--- src/rtl/crossover_gene_aligner_pkg.sv ---
// Shared definitions for the crossover gene aligner: state encoding,
// gene key field bounds and configuration word field offsets.
package crossover_gene_aligner_pkg;

  localparam int GENE_SZ = 64;
  localparam int ATTR_SZ = 8;
  localparam int CNT_W   = 16;

  // Gene key sits in attribute slots 5 and 6; its MSB is the gene type.
  localparam int KEY_HI = 7*ATTR_SZ - 1;
  localparam int KEY_LO = 5*ATTR_SZ;
  localparam int KEY_W  = KEY_HI - KEY_LO + 1;

  localparam int P1_FIT_HI   = 63;
  localparam int P1_FIT_LO   = 56;
  localparam int P2_FIT_HI   = 55;
  localparam int P2_FIT_LO   = 48;
  localparam int CHILD_ID_HI = 7;
  localparam int CHILD_ID_LO = 0;

  typedef enum logic [1:0] {
    IDLE  = 2'd0,
    SETUP = 2'd1,
    MERGE = 2'd2,
    DONE  = 2'd3
  } state_t;

endpackage

--- src/rtl/crossover_gene_aligner_gene_merge_decide.sv ---
// Combinational NEAT inheritance decision for the two parent stream heads:
// which heads to consume, whether a pair is emitted and how it is formed.
module gene_merge_decide
  import crossover_gene_aligner_pkg::*;
(
  input  logic             i_p1_valid,
  input  logic             i_p2_valid,
  input  logic             i_p1_ex,
  input  logic             i_p2_ex,
  input  logic [KEY_W-1:0] i_key1,
  input  logic [KEY_W-1:0] i_key2,
  input  logic             i_bias,
  output logic             o_consume1,
  output logic             o_consume2,
  output logic             o_emit,
  output logic             o_sel_p1_dup,
  output logic             o_sel_p2_dup
);

  // Disjoint and excess genes survive only when they come from the fitter
  // parent (bias=0 -> parent1, bias=1 -> parent2); matching keys always pair.
  always_comb begin
    o_consume1   = 1'b0;
    o_consume2   = 1'b0;
    o_emit       = 1'b0;
    o_sel_p1_dup = 1'b0;
    o_sel_p2_dup = 1'b0;
    if (!(i_p1_ex && i_p2_ex)) begin
      if (i_p1_ex) begin
        if (i_p2_valid) begin
          o_consume2   = 1'b1;
          o_emit       = i_bias;
          o_sel_p2_dup = 1'b1;
        end
      end else if (i_p2_ex) begin
        if (i_p1_valid) begin
          o_consume1   = 1'b1;
          o_emit       = ~i_bias;
          o_sel_p1_dup = 1'b1;
        end
      end else if (i_p1_valid && i_p2_valid) begin
        if (i_key1 == i_key2) begin
          o_consume1 = 1'b1;
          o_consume2 = 1'b1;
          o_emit     = 1'b1;
        end else if (i_key1 < i_key2) begin
          o_consume1   = 1'b1;
          o_emit       = ~i_bias;
          o_sel_p1_dup = 1'b1;
        end else begin
          o_consume2   = 1'b1;
          o_emit       = i_bias;
          o_sel_p2_dup = 1'b1;
        end
      end
    end
  end

endmodule

--- src/rtl/crossover_gene_aligner.sv ---
// Aligns two key-sorted parent gene streams into one setup beat followed by
// key-matched gene pairs, keeping disjoint/excess genes from the fitter parent.
module crossover_gene_aligner
  import crossover_gene_aligner_pkg::*;
(
  input  logic               clk,
  input  logic               rst,
  input  logic               i_start,
  input  logic [GENE_SZ-1:0] i_cfg_word1,
  input  logic [GENE_SZ-1:0] i_cfg_word2,
  input  logic               i_p1_valid,
  input  logic [GENE_SZ-1:0] i_p1_gene,
  input  logic               i_p1_last,
  output logic               o_p1_ready,
  input  logic               i_p2_valid,
  input  logic [GENE_SZ-1:0] i_p2_gene,
  input  logic               i_p2_last,
  output logic               o_p2_ready,
  output logic               o_setup,
  output logic [GENE_SZ-1:0] o_data_in1,
  output logic [GENE_SZ-1:0] o_data_in2,
  output logic [GENE_SZ-1:0] o_gene1_out,
  output logic [GENE_SZ-1:0] o_gene2_out,
  output logic               o_bubble,
  output logic               o_bias_out,
  output logic               o_busy,
  output logic               o_done,
  output logic [CNT_W-1:0]   o_gene_count
);

  state_t             r_state;
  state_t             w_state_next;
  logic               r_setup;
  logic               r_bubble;
  logic               r_done;
  logic               r_busy;
  logic               r_bias;
  logic               r_p1_ex;
  logic               r_p2_ex;
  logic [GENE_SZ-1:0] r_data_in1;
  logic [GENE_SZ-1:0] r_data_in2;
  logic [GENE_SZ-1:0] r_gene1;
  logic [GENE_SZ-1:0] r_gene2;
  logic [CNT_W-1:0]   r_count;

  logic [KEY_W-1:0]   w_key1;
  logic [KEY_W-1:0]   w_key2;
  logic               w_consume1;
  logic               w_consume2;
  logic               w_emit;
  logic               w_sel_p1_dup;
  logic               w_sel_p2_dup;
  logic               w_merge;
  logic               w_take1;
  logic               w_take2;
  logic               w_emit_now;

  assign w_key1 = i_p1_gene[KEY_HI:KEY_LO];
  assign w_key2 = i_p2_gene[KEY_HI:KEY_LO];

  gene_merge_decide u_decide (
    .i_p1_valid   (i_p1_valid),
    .i_p2_valid   (i_p2_valid),
    .i_p1_ex      (r_p1_ex),
    .i_p2_ex      (r_p2_ex),
    .i_key1       (w_key1),
    .i_key2       (w_key2),
    .i_bias       (r_bias),
    .o_consume1   (w_consume1),
    .o_consume2   (w_consume2),
    .o_emit       (w_emit),
    .o_sel_p1_dup (w_sel_p1_dup),
    .o_sel_p2_dup (w_sel_p2_dup)
  );

  // Handshakes only happen while merging; ready never waits on a register.
  assign w_merge    = (r_state == MERGE);
  assign w_take1    = w_merge & w_consume1;
  assign w_take2    = w_merge & w_consume2;
  assign w_emit_now = w_merge & w_emit;
  assign o_p1_ready = w_take1;
  assign o_p2_ready = w_take2;

  always_ff @(posedge clk or posedge rst) begin
    if (rst) r_state <= IDLE;
    else     r_state <= w_state_next;
  end

  always_comb begin
    w_state_next = r_state;
    unique case (r_state)
      IDLE:    if (i_start) w_state_next = SETUP;
      SETUP:   w_state_next = MERGE;
      MERGE:   if (r_p1_ex && r_p2_ex) w_state_next = DONE;
      DONE:    w_state_next = IDLE;
      default: w_state_next = IDLE;
    endcase
  end

  // setup/done are single-cycle pulses; bubble defaults high unless a pair lands.
  always_ff @(posedge clk or posedge rst) begin
    if (rst) begin
      r_setup    <= 1'b0;
      r_bubble   <= 1'b1;
      r_done     <= 1'b0;
      r_busy     <= 1'b0;
      r_bias     <= 1'b0;
      r_p1_ex    <= 1'b0;
      r_p2_ex    <= 1'b0;
      r_data_in1 <= '0;
      r_data_in2 <= '0;
      r_gene1    <= '0;
      r_gene2    <= '0;
      r_count    <= '0;
    end else begin
      r_setup  <= 1'b0;
      r_done   <= 1'b0;
      r_bubble <= 1'b1;
      r_busy   <= (w_state_next != IDLE);
      unique case (r_state)
        IDLE: begin
          if (i_start) begin
            r_setup    <= 1'b1;
            r_data_in1 <= i_cfg_word1;
            r_data_in2 <= i_cfg_word2;
            r_bias     <= (i_cfg_word1[P2_FIT_HI:P2_FIT_LO] >
                           i_cfg_word1[P1_FIT_HI:P1_FIT_LO]);
            r_count    <= '0;
            r_p1_ex    <= 1'b0;
            r_p2_ex    <= 1'b0;
          end
        end
        MERGE: begin
          if (r_p1_ex && r_p2_ex) r_done <= 1'b1;
          if (w_take1 && i_p1_last) r_p1_ex <= 1'b1;
          if (w_take2 && i_p2_last) r_p2_ex <= 1'b1;
          if (w_emit_now) begin
            r_bubble <= 1'b0;
            r_gene1  <= w_sel_p2_dup ? i_p2_gene : i_p1_gene;
            r_gene2  <= w_sel_p1_dup ? i_p1_gene : i_p2_gene;
            if (r_count != {CNT_W{1'b1}}) r_count <= r_count + 1'b1;
          end
        end
        default: ;
      endcase
    end
  end

  assign o_setup      = r_setup;
  assign o_bubble     = r_bubble;
  assign o_done       = r_done;
  assign o_busy       = r_busy;
  assign o_bias_out   = r_bias;
  assign o_data_in1   = r_data_in1;
  assign o_data_in2   = r_data_in2;
  assign o_gene1_out  = r_gene1;
  assign o_gene2_out  = r_gene2;
  assign o_gene_count = r_count;

endmodule

--- config.mk ---
export PLATFORM = asap7
export DESIGN_NAME = crossover_gene_aligner
export DESIGN_NICKNAME = d
export VERILOG_FILES = /design/src/rtl/crossover_gene_aligner_pkg.sv /design/src/rtl/crossover_gene_aligner_gene_merge_decide.sv /design/src/rtl/crossover_gene_aligner.sv
export SDC_FILE = /design/constraint.sdc
export NUM_CORES = 1
export LEC_CHECK = 0
export ABC_AREA = 1
export BUFFER_PORTS_ARGS = -buffer_cell BUFx2_ASAP7_75t_R
export CAP_MARGIN = 40
export CELL_PAD_IN_SITES_DETAIL_PLACEMENT = 1
export CELL_PAD_IN_SITES_GLOBAL_PLACEMENT = 2
export CORE_MARGIN = 2
export CORE_UTILIZATION = 33
export CORNER = TC
export CTS_CLUSTER_SIZE = 14
export DETAILED_ROUTE_END_ITERATION = 8
export GPL_ROUTABILITY_DRIVEN = 0
export PLACE_DENSITY = 0.79
export SKIP_LAST_GASP = 1
export SYNTH_ARGS = -nofsm -noshare
export SYNTH_HDL_FRONTEND = slang
export SYNTH_SLANG_ARGS = --single-unit
--- constraint.sdc ---
# times in ps, capacitances in fF
create_clock -name clk -period 1956 [get_ports clk]
set_input_delay 489 -clock clk [delete_from_list [all_inputs] [get_ports clk]]
set_output_delay 489 -clock clk [all_outputs]
set_load 1 [all_outputs]
==> run_results.csv <==
group,metric,value,unit
die,io_pins,542,
clock_tree,clk_pin_slew,14,ps
detailed_routing,dr.pass1.iters,4,
outcome,violations,"max-slew violations",
detailed_routing,wl_m3,2704,um
synthesis,synth_top_area_share,47.91,%
power,p_sw,0.3786,mW
global_route,grt_max_degree,188,
detailed_routing,drc,0,
min_path,hold_class,"reg -> reg",
clock_tree,post-cts-setup-buffers,0,
global_route,grt_pass1_vias,16235,
worst_setup_path,cp-start-kind,"input port",
worst_setup_path,crit_slowest_cell,"XOR2x2",
die,die_area,897.4,um2
power,intPower,0.5880,mW
synthesis,async_flop_share,100.0,%
finish,syn_to_final_growth,28.22,%
synthesis,yosysMostFrequentCell,"INVx1",
timing,slew-limit-headroom,-130.6,%
clock_tree,cts_resized,0,
placement,place_inst,2682,
timing,min_period,1216,ps
clock_tree,cts_tree,"done",
worst_setup_path,crit_path_end_kind,"output port",
detailed_routing,routed_wl,6777,um
finish,diodes,0,
power,power_frac_seq,34.9,%
die,die_h,29.96,um
finish,nNetsFinal,2738,
power,leakagePower,182.1,nW
clock_tree,cts_hold_buf,0,
placement,port_buffers,541,
timing,slew_viol_final,155,
detailed_routing,drt_iter0_drc,391,
synthesis,ys_ff_latch,281,
worst_setup_path,path_cells,"BUFx2 > XOR2x2 > NOR2x2 > INVx2 > NOR2x1 > NAND2x1 > NOR2x1 > INVx2 > OAI21x1 > AO21x1 > AND3x1 > BUFx2",
worst_setup_path,path_class,"in -> out",
clock_tree,clockRootBuffer,"BUFx8",
finish,instances_no_fill,2714,
detailed_routing,antenna_left,0,
worst_setup_path,worstPathMaxFanout,3,
global_route,overflow,0,
worst_setup_path,arrival,727,ps
clock_tree,cts.sinks,281,
clock_tree,cts_buffers,24,
worst_setup_path,cp.required,1467,ps
synthesis,avgSynthCellArea,0.1309,um2
global_route,grt_pass1_wl,9918,um
timing,min_period_over_period,62.18,%
finish,finalInstanceArea,285.1,um2
clock_tree,cts_max_path_buffers,3,
die,initial_utilization,33.51,%
outcome,status,"finished, violations left",
finish,final_layout_size_suffix_gt1_share,26.49,%
global_route,track_usage,8.757,%
detailed_routing,vias,16959,
timing,hold_viol,0,
timing,grt_setup_unrepaired,"no",
timing,totalNegativeSetupSlack,0,ps
timing,setup_violations,0,
synthesis,yosys-top-cells-count,"INVx1, NOR2x1, DFFASRHQNx1",
run,cap_violations,0,
synthesis,synth_flop_cell,"DFFASRHQNx1",
power,p_per_area,3391,nW/um2
finish,final_util,42.97,%
power,netSwitchingFraction,39.16,%
detailed_routing,via_per_inst,6.249,
synthesis,synthTopCellsByArea,"DFFASRHQNx1, NOR2x1, AO21x1",
synthesis,yosysTopAreaCell,"DFFASRHQNx1",
timing,worstMarginPinSlew,737.9,ps
timing,fmax,822.2,MHz
synthesis,synth-seq-area-share,47.91,%
power,combPwrFrac,50.0,%
synthesis,syn_inst,1699,
clock_tree,cts_max_level,1,
die,coreArea,663.5,um2
timing,fin_worst_skew,8.589,ps
synthesis,yosys_warnings,1,
detailed_routing,wl_per_cell,2.497,um
die,num_rows,95,
synthesis,synth.distinct_cells,33,
synthesis,syn_area,222.3,um2
worst_setup_path,critPathMaxStageDelay,40,ps
power,peakVddDrop,1007,uV
die,die_x,29.96,um
placement,dp_hpwl,5369,um
clock_tree,clock_latency,96,ps
detailed_routing,dr_wl_m4,1129,um
power,pwr-share-clk,15.1,%
detailed_routing,wl_m2,2482,um
placement,placed_area,275.5,um2
## power by group through the flow
stage          clock network (mW)  logic, mW  registers (mW)
6_report                    0.146      0.484           0.337
5_1_grt                     0.155      0.512           0.343
4_1_cts                     0.150      0.483           0.338
3_5_place_dp                    0      0.481           0.340
3_3_place_gp                    0      0.473           0.339
2_1_floorplan                   0      0.346           0.335
## path summary, 6_finish.rpt
path	start	end	slack (ps)	cells past startpoint
setup / recovery	i_p1_gene[51]	o_p1_ready	740	12
hold / removal	o_gene2_out[42]$_DFFE_PP0P_	o_gene2_out[42]$_DFFE_PP0P_	70	3
setup reg to reg	r_p1_ex$_DFFE_PP0P_	o_gene2_out[33]$_DFFE_PP0P_	1367	12
hold reg to reg	o_gene2_out[42]$_DFFE_PP0P_	o_gene2_out[42]$_DFFE_PP0P_	70	3
max in group asynchronous	rst	o_data_in1[34]$_DFFE_PP0P_	1246	4
min in group asynchronous	rst	o_data_in2[39]$_DFFE_PP0P_	412	2
## layout by cell type (no fill, tap or decap), types with 4 or more instances in the layout
master / synthesis / layout
OAI21x1: 94 / 94
BUFx3: 11 / 5
AO21x1: 280 / 279
NAND3x1: 6 / 6
OA21x2: 17 / 17
AND2x2: 15 / 15
BUFx16f: 0 / 23
INVx1: 367 / 366
TIEHIx1: 1 / 281
AO21x2: 3 / 4
AOI21x1: 48 / 48
AND3x1: 9 / 9
XNOR2x2: 6 / 6
BUFx10: 0 / 4
XOR2x2: 8 / 8
BUFx2: 56 / 542
OAI22x1: 6 / 6
DFFASRHQNx1: 281 / 281
NOR2x1: 336 / 336
NAND2x1: 95 / 95
INVx2: 8 / 8
AOI22x1: 4 / 4
OR3x1: 8 / 8
## metal layers
layer	vias up	track usage, %	share of wire [%]
M1	6398	-	-
M2	9250	18.70	37
M3	1005	15.13	40
M4	306	6.500	17
M5	0	3.357	6.8
M6	0	0	0
M7	-	0	0
## final cells by class
class / instances / area, um2
Tie cell: 281 / 12.29
Timing Repair Buffer: 558 / 43.08
Multi-Input combinational cell: 954 / 91.64
Tap cell: 238 / 6.940
Clock buffer: 25 / 7.334
Sequential cell: 281 / 106.5
Inverter: 375 / 16.56
Fill cell: 4490 / 378.4
Clock inverter: 2 / 0.7290
## kinds of logic after synthesis
| logic type | share of synthesized area (%) |
|---|---|
| adders and majority gates | 0.05902 |
| AOI/OAI and AO/OA | 20.33 |
| DFF | 47.91 |
| and+or+nand+nor | 19.65 |
| buffers and inverters | 10.87 |
| other | 0.01967 |
| xor gates and xnor gates | 1.167 |
## flip-flops by register name (all words and copies together) (netlist names)
signal,cells
o_data_in1,64
o_data_in2,64
o_gene1_out,64
o_gene2_out,64
o_gene_count,16
r_state,2
o_bias_out,1
o_bubble,1
o_busy,1
o_done,1
o_setup,1
r_p1_ex,1
r_p2_ex,1
## metrics by stage
stage               power [mW]  setup WS [ps]  hold WS [ps]
floorplan               0.6808          401.0         71.15
global placement        0.8118          735.3         70.20
detailed placement      0.8217          735.9         70.94
CTS                     0.9705          735.9         71.06
global route             1.009          724.2         72.96
finish                  0.9668          739.8         70.28
## critical path: cells and delay by family
family	cells	cell delay, ps
AOI/OAI and AO/OA	2	41
xor gates and xnor gates	1	40
buffers and inverters	4	68
and+or+nand+nor	5	87
No activity file was read; power rests on OpenSTA's default activity.
